<file path="src/rtl/click_counter.sv">
// ----------------------------------------------------------------------------
// click_counter
//
// Groups press strobes from the debounce stage into a multi-click gesture
// (single, double, triple...). Presses that arrive within WINDOW_MS of the
// previous press belong to the same gesture. When the window runs out, or
// when the MAX_CLICKS-th press arrives, the gesture is reported once as a
// count on a valid/ready handshake.
//
// Ports:
//   clk            system clock, rising edge
//   rst_n          asynchronous active-low reset
//   press_i        one-cycle press strobe from debounce
//   click_valid_o  gesture result available
//   click_ready_i  consumer accepts the result
//   click_count_o  presses in the gesture (1..MAX_CLICKS), stable while valid
//   click_drop_o   one-cycle pulse, a press was discarded while a result
//                  was waiting for acceptance
//
// All outputs come straight from flops. No input reaches an output
// combinationally.
// ----------------------------------------------------------------------------
module click_counter #(
    parameter int CLK_FREQ   = 50000000,
    parameter int WINDOW_MS  = 300,
    parameter int MAX_CLICKS = 3
) (
    input  logic                              clk,
    input  logic                              rst_n,
    input  logic                              press_i,
    output logic                              click_valid_o,
    input  logic                              click_ready_i,
    output logic [$clog2(MAX_CLICKS+1)-1:0]   click_count_o,
    output logic                              click_drop_o
);

    // Window length in cycles. The timer width is kept at least one bit so
    // that a one-cycle window still elaborates cleanly.
    localparam int W  = CLK_FREQ / 1000 * WINDOW_MS;
    localparam int TW = (W > 1) ? $clog2(W) : 1;
    localparam int CW = $clog2(MAX_CLICKS + 1);

    localparam logic [TW-1:0] W_M1    = TW'(W - 1);
    localparam logic [CW-1:0] MAX_CNT = CW'(MAX_CLICKS);
    localparam logic [CW-1:0] MAX_M1  = CW'(MAX_CLICKS - 1);

    // With MAX_CLICKS of one, the first press already completes a gesture.
    localparam bit SINGLE_SHOT = (MAX_CLICKS == 1);

    typedef enum logic [1:0] {
        IDLE,
        COUNT,
        EMIT
    } state_t;

    state_t          state_q, state_d;
    logic [CW-1:0]   cnt_q,   cnt_d;
    logic [TW-1:0]   timer_q, timer_d;
    logic            valid_q, valid_d;
    logic [CW-1:0]   count_q, count_d;
    logic            drop_q,  drop_d;

    // Next-state logic for the gesture FSM.
    // The timer holds the number of further idle edges that are still
    // allowed before the gesture closes. A press on the edge where it reads
    // zero still counts, so a gap of exactly W cycles extends the gesture.
    // In COUNT, cnt is always below MAX_CLICKS, so reaching MAX_M1 means
    // this press completes the gesture and cnt can never wrap.
    always_comb begin
        state_d = state_q;
        cnt_d   = cnt_q;
        timer_d = timer_q;
        drop_d  = 1'b0;

        case (state_q)
            IDLE: begin
                if (press_i) begin
                    cnt_d   = CW'(1);
                    timer_d = W_M1;
                    state_d = SINGLE_SHOT ? EMIT : COUNT;
                end
            end

            COUNT: begin
                if (press_i) begin
                    if (cnt_q == MAX_M1) begin
                        cnt_d   = MAX_CNT;
                        state_d = EMIT;
                    end else begin
                        cnt_d   = cnt_q + CW'(1);
                        timer_d = W_M1;
                    end
                end else if (timer_q == '0) begin
                    state_d = EMIT;
                end else begin
                    timer_d = timer_q - TW'(1);
                end
            end

            EMIT: begin
                if (click_ready_i) begin
                    if (press_i) begin
                        cnt_d   = CW'(1);
                        timer_d = W_M1;
                        state_d = SINGLE_SHOT ? EMIT : COUNT;
                    end else begin
                        cnt_d   = '0;
                        state_d = IDLE;
                    end
                end else if (press_i) begin
                    drop_d = 1'b1;
                end
            end

            default: begin
                state_d = IDLE;
                cnt_d   = '0;
                timer_d = '0;
            end
        endcase
    end

    // Output staging. The outputs are computed from the next state so that
    // they line up with the state register while still coming out of flops.
    // While a result is pending without a handshake, cnt_d equals cnt_q, so
    // the reported count holds steady until the consumer takes it.
    always_comb begin
        valid_d = (state_d == EMIT);
        count_d = (state_d == EMIT) ? cnt_d : '0;
    end

    // State, counter, timer and output registers. Reset clears everything,
    // including any pending result, without raising a drop pulse.
    always_ff @(posedge clk or negedge rst_n) begin
        if (!rst_n) begin
            state_q <= IDLE;
            cnt_q   <= '0;
            timer_q <= '0;
            valid_q <= 1'b0;
            count_q <= '0;
            drop_q  <= 1'b0;
        end else begin
            state_q <= state_d;
            cnt_q   <= cnt_d;
            timer_q <= timer_d;
            valid_q <= valid_d;
            count_q <= count_d;
            drop_q  <= drop_d;
        end
    end

    assign click_valid_o = valid_q;
    assign click_count_o = count_q;
    assign click_drop_o  = drop_q;

endmodule

</file>
<file path="config.mk">
export PLATFORM = asap7
export DESIGN_NAME = click_counter
export DESIGN_NICKNAME = d
export VERILOG_FILES = /design/src/rtl/click_counter.sv
export SDC_FILE = /design/constraint.sdc
export NUM_CORES = 1
export LEC_CHECK = 0
export BUFFER_PORTS_ARGS = -buffer_cell BUFx2_ASAP7_75t_R
export CAP_MARGIN = 30
export CORE_ASPECT_RATIO = 0.9
export CORE_MARGIN = 1
export CORE_UTILIZATION = 50
export CORNER = WC
export DETAILED_ROUTE_END_ITERATION = 10
export PLACE_DENSITY = 0.74
export SLEW_MARGIN = 20
export SYNTH_ARGS = -nofsm -noshare
export SYNTH_HDL_FRONTEND = slang
export SYNTH_SLANG_ARGS = --single-unit
</file>
<file path="constraint.sdc">
# times in ps, capacitances in fF
create_clock -name clk -period 530 [get_ports clk]
set_input_delay 53 -clock clk [delete_from_list [all_inputs] [get_ports clk]]
set_output_delay 53 -clock clk [all_outputs]
set_load 2 [all_outputs]
</file>
Yosys cells after proc, flatten, opt, wreduce, memory -nomap -nowiden
Cells that the tools add are included.
{ "totals": {"regBits": 32, "inputBits": 4, "out_inout_bits": 4, "wordCells": 40} }
{ "classes": {"addsub": 2, "eq_ne": 7, "n_mux": 22, "reduce_logical": 3} }
{ "op_table": {"columns": ["operator", "count"], "rows": [
  ["two-way mux 24 bit", 5],
  ["case mux 24 bit (3 select lines)", 1],
  ["zero test 24 bit", 1],
  ["subtractor 24 x 1 -> 24 bit, second input constant", 1],
  ["two-way mux 2 bit", 10],
  ["case mux 2 bit (3 select lines)", 2],
  ["== test 2 bit, second input constant", 3],
  ["inequality test 3 bit, second input constant", 2],
  ["two-way mux 1 bit", 4],
  ["AND reduction 3 bit", 1],
  ["adder 2 x 1 -> 2 bit, second input constant", 1],
  ["== test 2 x 1 -> 1 bit, second input constant", 1],
  ["zero test 2 bit", 1],
  ["inequality test 2 bit, second input constant", 1]
]} }

Logic depth before layout (Yosys ltp)
Gate-level depths: netlist of the first run.
{ "depth": {"depth_word": 6, "ltp_mapped": 9, "mapped_depth_nobuf": 6} }

Worst setup path before layout of the first run
Ideal clock, no wire load.
{ "synth_path": {"kind": "reg-to-reg", "start": "reg timer_q[0]", "end": "reg timer_q[17]", "setup_time_ps": 37.3, "arrival_time_ps": 436.9, "path_slack_ps": 55.7, "stages_incl_launch_ff": 9, "cell_sequence": "DFFASRHQNx1 > AND5x1 > AND4x1 > AND5x2 > OAI21x1 > BUFx6f > BUFx12f > AO21x1 > OAI21x1"} }
{ "synth_via": {"elab_chain_len": 4, "elab_cells_between_ends": 7, "cone_classes": "add/sub: 1; eq/ne: 1; mux: 3; reduce/logical: 2"} }
{ "synth_lines": {"columns": ["item", "line_no", "source"], "rows": [
  ["start, declared", "58", "logic [TW-1:0] timer_q, timer_d;"],
  ["start signal, assigned", "145", "timer_q <= timer_d;"],
  ["subtractor 24 x 1 -> 24 bit", "96", "timer_d = timer_q - TW'(1);"],
  ["two-way mux 24 bit", "93", "end else if (timer_q == '0) begin"],
  ["two-way mux 24 bit", "85", "if (press_i) begin"],
  ["case mux 24 bit (3 select lines)", "75", "case (state_q)"]
]} }
Parallel ways exist; a longest one is shown, timed or not. The select of a mux whose other input is x is not followed.
A chain may end at the register's enable or synchronous reset.

Final worst setup path of the first run
{ "layout_path": {"start": "reg timer_q[2]", "end": "reg timer_q[23]"} }
Same word-level chain as after synthesis.

==> results of run 1 <==
-- worst max path at each step --
stage                           start          end  cells after the start
after global routing       timer_q[2]  timer_q[23]                      7
after CTS                  timer_q[2]  timer_q[23]                      7
final                      timer_q[2]  timer_q[23]                      7
after global placement     timer_q[2]  timer_q[23]                      7
after detailed placement  timer_q[13]  timer_q[23]                      7
after floorplan            timer_q[0]  timer_q[17]                      8
-- kinds of logic (layout without fill, tap and decap cells) --
kind of cell / count (synthesis) / count (layout)
buffers and inverters: 49 / 56
AOI/OAI and AO/OA: 65 / 65
DFF: 31 / 31
other: 1 / 31
and+or+nand+nor: 62 / 62
-- routing by layer --
| metal | vias up | share of wire (%) | track usage [%] | routed length [um] |
|---|---|---|---|---|
| M1 | 768 | - | - | - |
| M7 | - | 0 | 0 | 0 |
| M4 | 14 | 7.5 | 1.84 | 36 |
| M5 | 0 | 2.1 | 1.97 | 10 |
| M2 | 1129 | 42 | 16.9 | 201 |
| M3 | 117 | 49 | 12.9 | 233 |
| M6 | 0 | 0 | 0 | 0 |
-- Yosys cell counts, types with 3 or more instances --
library cell  instances
AND4x1               10
BUFx6f                4
NOR2x1                6
AND3x1               17
OA21x2               12
BUFx2                 8
AOI21x1               6
OR3x1                 8
NAND2x1               5
OR2x2                 3
AO21x1               20
INVx1                32
OA211x2              14
AND2x2                4
OAI21x1               5
AO22x1                3
DFFASRHQNx1          31
-- final cells by class --
type                       instances  area [um2]
timing repair buffer              17        1.24
tap                               52        1.52
inverter                          33        1.46
fill                             312        24.5
clock buffer                       6       0.437
sequential                        31        11.8
tie                               31        1.36
multi-input combinational        127        13.1
-- flip-flops by register name, indices dropped and copies added (netlist names) --
signal / flops
click_drop_o: 1
state_q: 2
cnt_q: 2
timer_q: 24
click_count_o: 2
-- power groups by stage --
stage	combinational, mW	clock (mW)	sequential [mW]
after floorplan	0.0934	0	0.0806
after global placement	0.0918	0	0.0812
after detailed placement	0.0924	0	0.0811
after CTS	0.0926	0.0257	0.0798
after global routing	0.0978	0.0277	0.0809
final	0.0930	0.0256	0.0799
-- through the flow --
step / instance area [um2] / power [mW] / utilization, % / hold slack [ps] / setup WS (ps)
global placement: 30.4 / 0.173 / 55.0 / 103 / 51.3
floorplan: 29.5 / 0.174 / - / 24.8 / 55.7
CTS: 30.9 / 0.198 / 55.8 / 12.5 / 37.7
global route: 30.9 / 0.206 / 55.8 / 11.8 / 25.3
finish: 30.9 / 0.199 / 55.8 / 11.0 / 36.0
detailed placement: 30.4 / 0.174 / 55.0 / 103 / 42.2
-- critical path, delay by kind of cell (launching register included) --
kind	cells	cell delay, ps
AOI/OAI and AO/OA	3	128
buffers and inverters	1	63
DFF	1	106
and+or+nand+nor	3	189
==> metrics.cfg, run 1 <==
[status]
outcome=completed

[worst_setup_path]
cp_max_fo=10
max_stage_delay_ps=106
cp_cell_sequence=AND5x1, AND4x1, AND5x2, OAI21x1, BUFx2, OA21x2, OA211x2
r2r_slack_ps=36
rr_startpoint=timer_q[2]
crit_type=reg2reg
critPathRequiredTime_ps=597
startpoint_type=flip-flop
cp_data_arrival_time_ps=561
end_kind=flip-flop
worst_r2r_endpoint=timer_q[23]
cp_slowest_cell=DFFASRHQNx1
worst-r2r-cell-count=7

[synth]
synth-simple-area-share_pct=21.7
synth_cell_types=34
synth-main-ff-cell=DFFASRHQNx1
synth-compound-area-share_pct=24.8
syn_avg_cell_area_um2=0.135
syn-instance-count=208
ys_warn_count=1
synth_adder_area_share_pct=0
ys_seq_area_share_pct=41.7
synth_comb_area_leader=compound AO/OA/AOI/OAI gates
synth-xor-area-share_pct=0
synth_top_area_share_pct=41.7
synth_area_leader_cell=DFFASRHQNx1
synth_seq_cells=31
synthArstFlopShare_pct=100
syn_area_um2=28.2
synthTopCellsByArea=DFFASRHQNx1 42%, AO21x1 6.2%, OA211x2 5.8%

[grt]
grt_pass1_wl_um=818
grt_max_degree=32
grtUsageTotal_pct=6.86
gr-total-overflow=0
grt_pass1_vias=1819

[timing]
fin_skew_ps=7.21
finalCritPeriodShare_pct=93.2
max_freq_mhz=2020
fin_crit_ps=494
hold_viol=0
rsz0062_at_grt=no
max_slew_margin_pct=35.6
slew_viol_final=0
tightest_slew_ps=206
tns_ps=0
setup_viol=0

[power_and_ir_drop]
comb_power_share_pct=46.9
intPower_mw=0.121
p_seq_share_pct=40.3
p_switching_mw=0.0776
powerDensity_mw_per_mm2=6430
p_leak_nw=302
clkPwrFrac_pct=12.9
swShare_pct=39.1
ir_worst_vdd_v=0.00159

[drt]
final_antenna_net_count=0
dr.first_iter.drc_count=29
first_pass_iters=4
wl_per_cell_um=1.62
via_per_inst=6.83
drc=0
routed_wirelength_um=480
num_vias=2028

[layout]
drive_gt1_share_pct=25.7
mostFrequentLayoutCell=INVx1
antenna_cells=0
nets=250
fin_cells=297
final_cell_mix=32 x INVx1, 31 x DFFASRHQNx1, 31 x TIEHIx1
syn2layout_area_growth_pct=9.57

[clocking]
numCtsBuffers=5
clkTransAtPathRegs_ps=44
clkSinkCount=31
clk_root_buffer_cell=BUFx2
cts_tree=built
clk_path_buf_depth=2
clk_latency_ps=74
cts_resized=0
htree_levels=2
cts_hold_buf=0
post-cts-setup-buffers=0

[die]
die_x_um=9.91
dieArea_um2=90.4
start_util_pct=50.9
io_pins=8
num_rows=26
die_h_um=9.12
core_um2=55.3

[placed_design]
dp_cells=291
routabilityCongestion=0.524
hpwl_um=340
portBuffers=7

[job]
max_cap_viol_count=0

[min_path]
hold_path_class=in2async

Power figures use the tool's default switching activity.
==> inputs of run 2 (changes only) <==
Settings changed: SETUP_SLACK_MARGIN set to 15.0.
Clock period 530 ps to 600 ps, I/O delays scaled along.
==> metrics.cfg, run 2 (synthesis gave the netlist of run 1 again) <==
[drt]
final_antenna_net_count=0
m3_length_um=222
first_pass_iters=3
routed_wirelength_um=466
drc=0
dr.first_iter.drc_count=32
wl_m2_um=196
num_vias=1947
via_per_inst=6.67
wl_per_cell_um=1.60
dr_wl_m4_um=37

[timing]
hold_viol=0
tightest_slew_ps=206
hold_slack_ps=15.8
fin_crit_ps=523
fin_skew_ps=6.36
setup_viol=0
max_freq_mhz=1910
setup_slack_ps=77.2
max_slew_margin_pct=35.5
tns_ps=0
finalCritPeriodShare_pct=87.1
rsz0062_at_grt=no
slew_viol_final=0

[worst_setup_path]
cp_slowest_cell=DFFASRHQNx1
crit_type=reg2reg
max_stage_delay_ps=120
r2r_slack_ps=77
critPathRequiredTime_ps=669
cp_data_arrival_time_ps=592
cp_max_fo=14
cp_cell_sequence=AND5x1, AND4x1, AND5x2, OAI21x1, BUFx2, OA21x2, OA211x2
end_kind=flip-flop
startpoint_type=flip-flop

[power_and_ir_drop]
comb_power_share_pct=41.5
powerDensity_mw_per_mm2=5890
p_switching_mw=0.0679
p_seq_share_pct=41.0
swShare_pct=37.5
clkPwrFrac_pct=17.5
p_leak_nw=300
ir_worst_vdd_v=0.00136
intPower_mw=0.113

[clocking]
numCtsBuffers=5
clkTransAtPathRegs_ps=43
htree_levels=2
clkSinkCount=31
clk_latency_ps=74
cts_resized=0
cts_tree=built
post-cts-setup-buffers=0
clk_root_buffer_cell=BUFx2
clk_path_buf_depth=2
cts_hold_buf=0

[layout]
final_cell_mix=32 x INVx1, 31 x DFFASRHQNx1, 31 x TIEHIx1
largest_register_ffs=24
syn2layout_area_growth_pct=9.11
stdcell_area_um2=30.7
drive_gt1_share_pct=24.2
top_register=timer_q
antenna_cells=0
fillCellCount=308
nets=244
mostFrequentLayoutCell=INVx1

[job]
max_cap_viol_count=0

[die]
die_x_um=9.91
core_um2=55.3
die_h_um=9.12
start_util_pct=50.9
io_pins=8
num_rows=26
dieArea_um2=90.4

[placed_design]
hpwl_um=332
dp_slack_ps=84.7
place_area_um2=30.0
portBuffers=7
routabilityCongestion=0.518

[min_path]
hold_path_class=in2async

[grt]
grt_max_degree=32
grtUsageTotal_pct=6.73
gr-total-overflow=0
grt_pass1_wl_um=803
grt_pass1_vias=1756

[status]
outcome=completed

-- run 2: cell types whose count changed in the layout (fill, tap and decap cells not counted), sizes merged --
cell  delta
BUF      -5
-- run 2: cell type report --
cell class | count | area, um2 | share of cell area (%)
Sequential cell | 31 | 11.8 | 38.2
Tie cell | 31 | 1.36 | 4.41
Multi-Input combinational cell | 127 | 13.1 | 42.6
Clock buffer | 7 | 0.744 | 2.42
Timing Repair Buffer | 11 | 0.802 | 2.61
Tap cell | 52 | 1.52 | 4.93
Inverter | 33 | 1.46 | 4.74
-- run 2: worst max-delay path, delay by kind of cell (launching register included) --
kind                   cells  cell delay, ps
and+or+nand+nor            3             193
DFF                        1             120
AOI/OAI and AO/OA          3             138
buffers and inverters      1              63
-- run 2: power groups by stage --
stage / combinational (mW) / sequential [mW] / clock (mW)
final: 0.0750 / 0.0741 / 0.0317
after floorplan: 0.0826 / 0.0712 / 0
after global routing: 0.0796 / 0.0753 / 0.0339
after detailed placement: 0.0748 / 0.0750 / 0
after CTS: 0.0750 / 0.0738 / 0.0322
after global placement: 0.0744 / 0.0750 / 0
-- run 2: final timing paths --
kind,start,end,cells past startpoint
min reg2reg,timer_q[16],timer_q[16],1
max,timer_q[3],timer_q[21],7
max reg2reg,timer_q[3],timer_q[21],7
max in group asynchronous,rst_n,timer_q[8],1
min in group clk,press_i,click_drop_o,2
min,rst_n,timer_q[14],1
-- run 2: metrics by stage --
step | instances | power (mW) | utilization, %
floorplan | 238 | 0.154 | -
global placement | 285 | 0.149 | 54.2
detailed placement | 285 | 0.150 | 54.2
CTS | 292 | 0.181 | 55.5
global route | 292 | 0.189 | 55.5
finish | 292 | 0.181 | 55.5
-- run 2: metal layers --
layer  global-route usage [%]  vias to the layer above  share of wire (%)
M7                          0                        -                  0
M6                          0                        0                  0
M5                       1.74                        0                1.9
M4                       2.02                       15                7.9
M3                       12.5                       87                 48
M2                       16.8                     1088                 42
M1                          -                      757                  -
==> inputs of run 3 (changes only) <==
==> constraint.sdc (replaced) <==
# times in ps, capacitances in fF
create_clock -name clk -period 600 [get_ports clk]
set_input_delay 30 -clock clk [delete_from_list [all_inputs] [get_ports clk]]
set_output_delay 30 -clock clk [all_outputs]
set_load 2 [all_outputs]
==> metrics.cfg, run 3 (synthesis gave the netlist of run 1 again) <==
[status]
outcome=completed

[layout]
syn2layout_area_growth_pct=9.63
largest_register_ffs=24
multi_input_area_um2=13.1
drive_gt1_share_pct=24.8
antenna_cells=0
nets=246
register_area_um2=11.8
fin_cells=294
top_register=timer_q
stdcell_area_um2=30.9
fillCellCount=307
mostFrequentLayoutCell=INVx1
final_util_pct=55.8
final_cell_mix=32 x INVx1, 31 x DFFASRHQNx1, 31 x TIEHIx1

[worst_setup_path]
end_kind=flip-flop
cp_max_fo=14
cp_data_arrival_time_ps=593
r2r_slack_ps=74
critPathRequiredTime_ps=667
worst-r2r-cell-count=7
startpoint_type=flip-flop
rr_startpoint=timer_q[0]
crit_type=reg2reg
worst_r2r_endpoint=timer_q[21]

[timing]
tns_ps=0
hold_viol=0
setup_slack_ps=73.9
hold_slack_ps=9.45
max_freq_mhz=1900
tightest_slew_ps=205
finalCritPeriodShare_pct=87.7
fin_crit_ps=526
rsz0062_at_grt=no
setup_viol=0
fin_skew_ps=7.12
max_slew_margin_pct=36.0
slew_viol_final=0

[clocking]
clk_latency_ps=74
clk_root_buffer_cell=BUFx2
clkSinkCount=31
htree_levels=2
clk_path_buf_depth=2
numCtsBuffers=5
clkTransAtPathRegs_ps=43
cts_resized=0
cts_tree=built

[drt]
num_vias=1972
via_per_inst=6.71
wl_per_cell_um=1.60
first_pass_iters=2
dr_wl_m4_um=42
dr.first_iter.drc_count=32
m3_length_um=226
drc=0
wl_m2_um=191
final_antenna_net_count=0
routed_wirelength_um=469

[die]
io_pins=8
die_x_um=9.91
dieArea_um2=90.4
start_util_pct=50.9
num_rows=26
core_um2=55.3
die_h_um=9.12

[placed_design]
hpwl_um=332
place_area_um2=30.0
dp_cells=285
dp_slack_ps=84.7
portBuffers=7
routabilityCongestion=0.518

[grt]
grt_pass1_vias=1786
grtUsageTotal_pct=6.77
gr-total-overflow=0
grt_pass1_wl_um=810
grt_max_degree=32

[min_path]
hold_path_class=in2async

[power_and_ir_drop]
ir_worst_vdd_v=0.00136
fin_total_pwr_mw=0.181
p_leak_nw=302
powerDensity_mw_per_mm2=5860

[job]
max_cap_viol_count=0

-- run 3: cell types whose count changed in the layout (fill, tap and decap cells not counted) --
cell,delta
BUFx2,+2
-- run 3: metal layers --
metal  share of wire (%)  track usage, %  up-vias
M1                     -               -      761
M2                    41            16.7     1101
M3                    48            12.7       95
M4                   9.0            2.02       15
M5                   1.9            1.74        0
M6                     0               0        0
M7                     0               0        -
-- run 3: how the worst max path moves through the flow --
stage                     from          end  slack (ps)  cells past startpoint
global placement    timer_q[0]  timer_q[23]          88                      7
floorplan           timer_q[0]  timer_q[17]         126                      8
CTS                 timer_q[0]  timer_q[21]          76                      7
finish              timer_q[0]  timer_q[21]          74                      7
detailed placement  timer_q[0]  timer_q[23]          85                      7
global route        timer_q[3]  timer_q[21]          60                      7
-- run 3: power by group --
part	switching [mW]	internal (mW)
clock	0.0151	0.0164
sequential	0.0154	0.0586
combinational	0.0374	0.0377
-- run 3: critical path: stages (launching register included) --
cell and delay (ps):
DFFASRHQNx1 121, AND5x1 74, AND4x1 57, AND5x2 62
OAI21x1 58, BUFx2 63, OA21x2 32, OA211x2 48
-- run 3: what timing repair did --
| item | CTS | global route |
|---|---|---|
| endpoints found under the hold margin | 32 | 0 |
| setup buffers | 0 | 0 |
| hold buffers | 2 | 0 |
-- run 3: cell type report --
cell class	count	area share, %
Clock buffer	7	2.41
Multi-Input combinational cell	127	42.4
Inverter	33	4.72
Tap cell	52	4.91
Tie cell	31	4.39
Timing Repair Buffer	13	3.07
Sequential cell	31	38.1
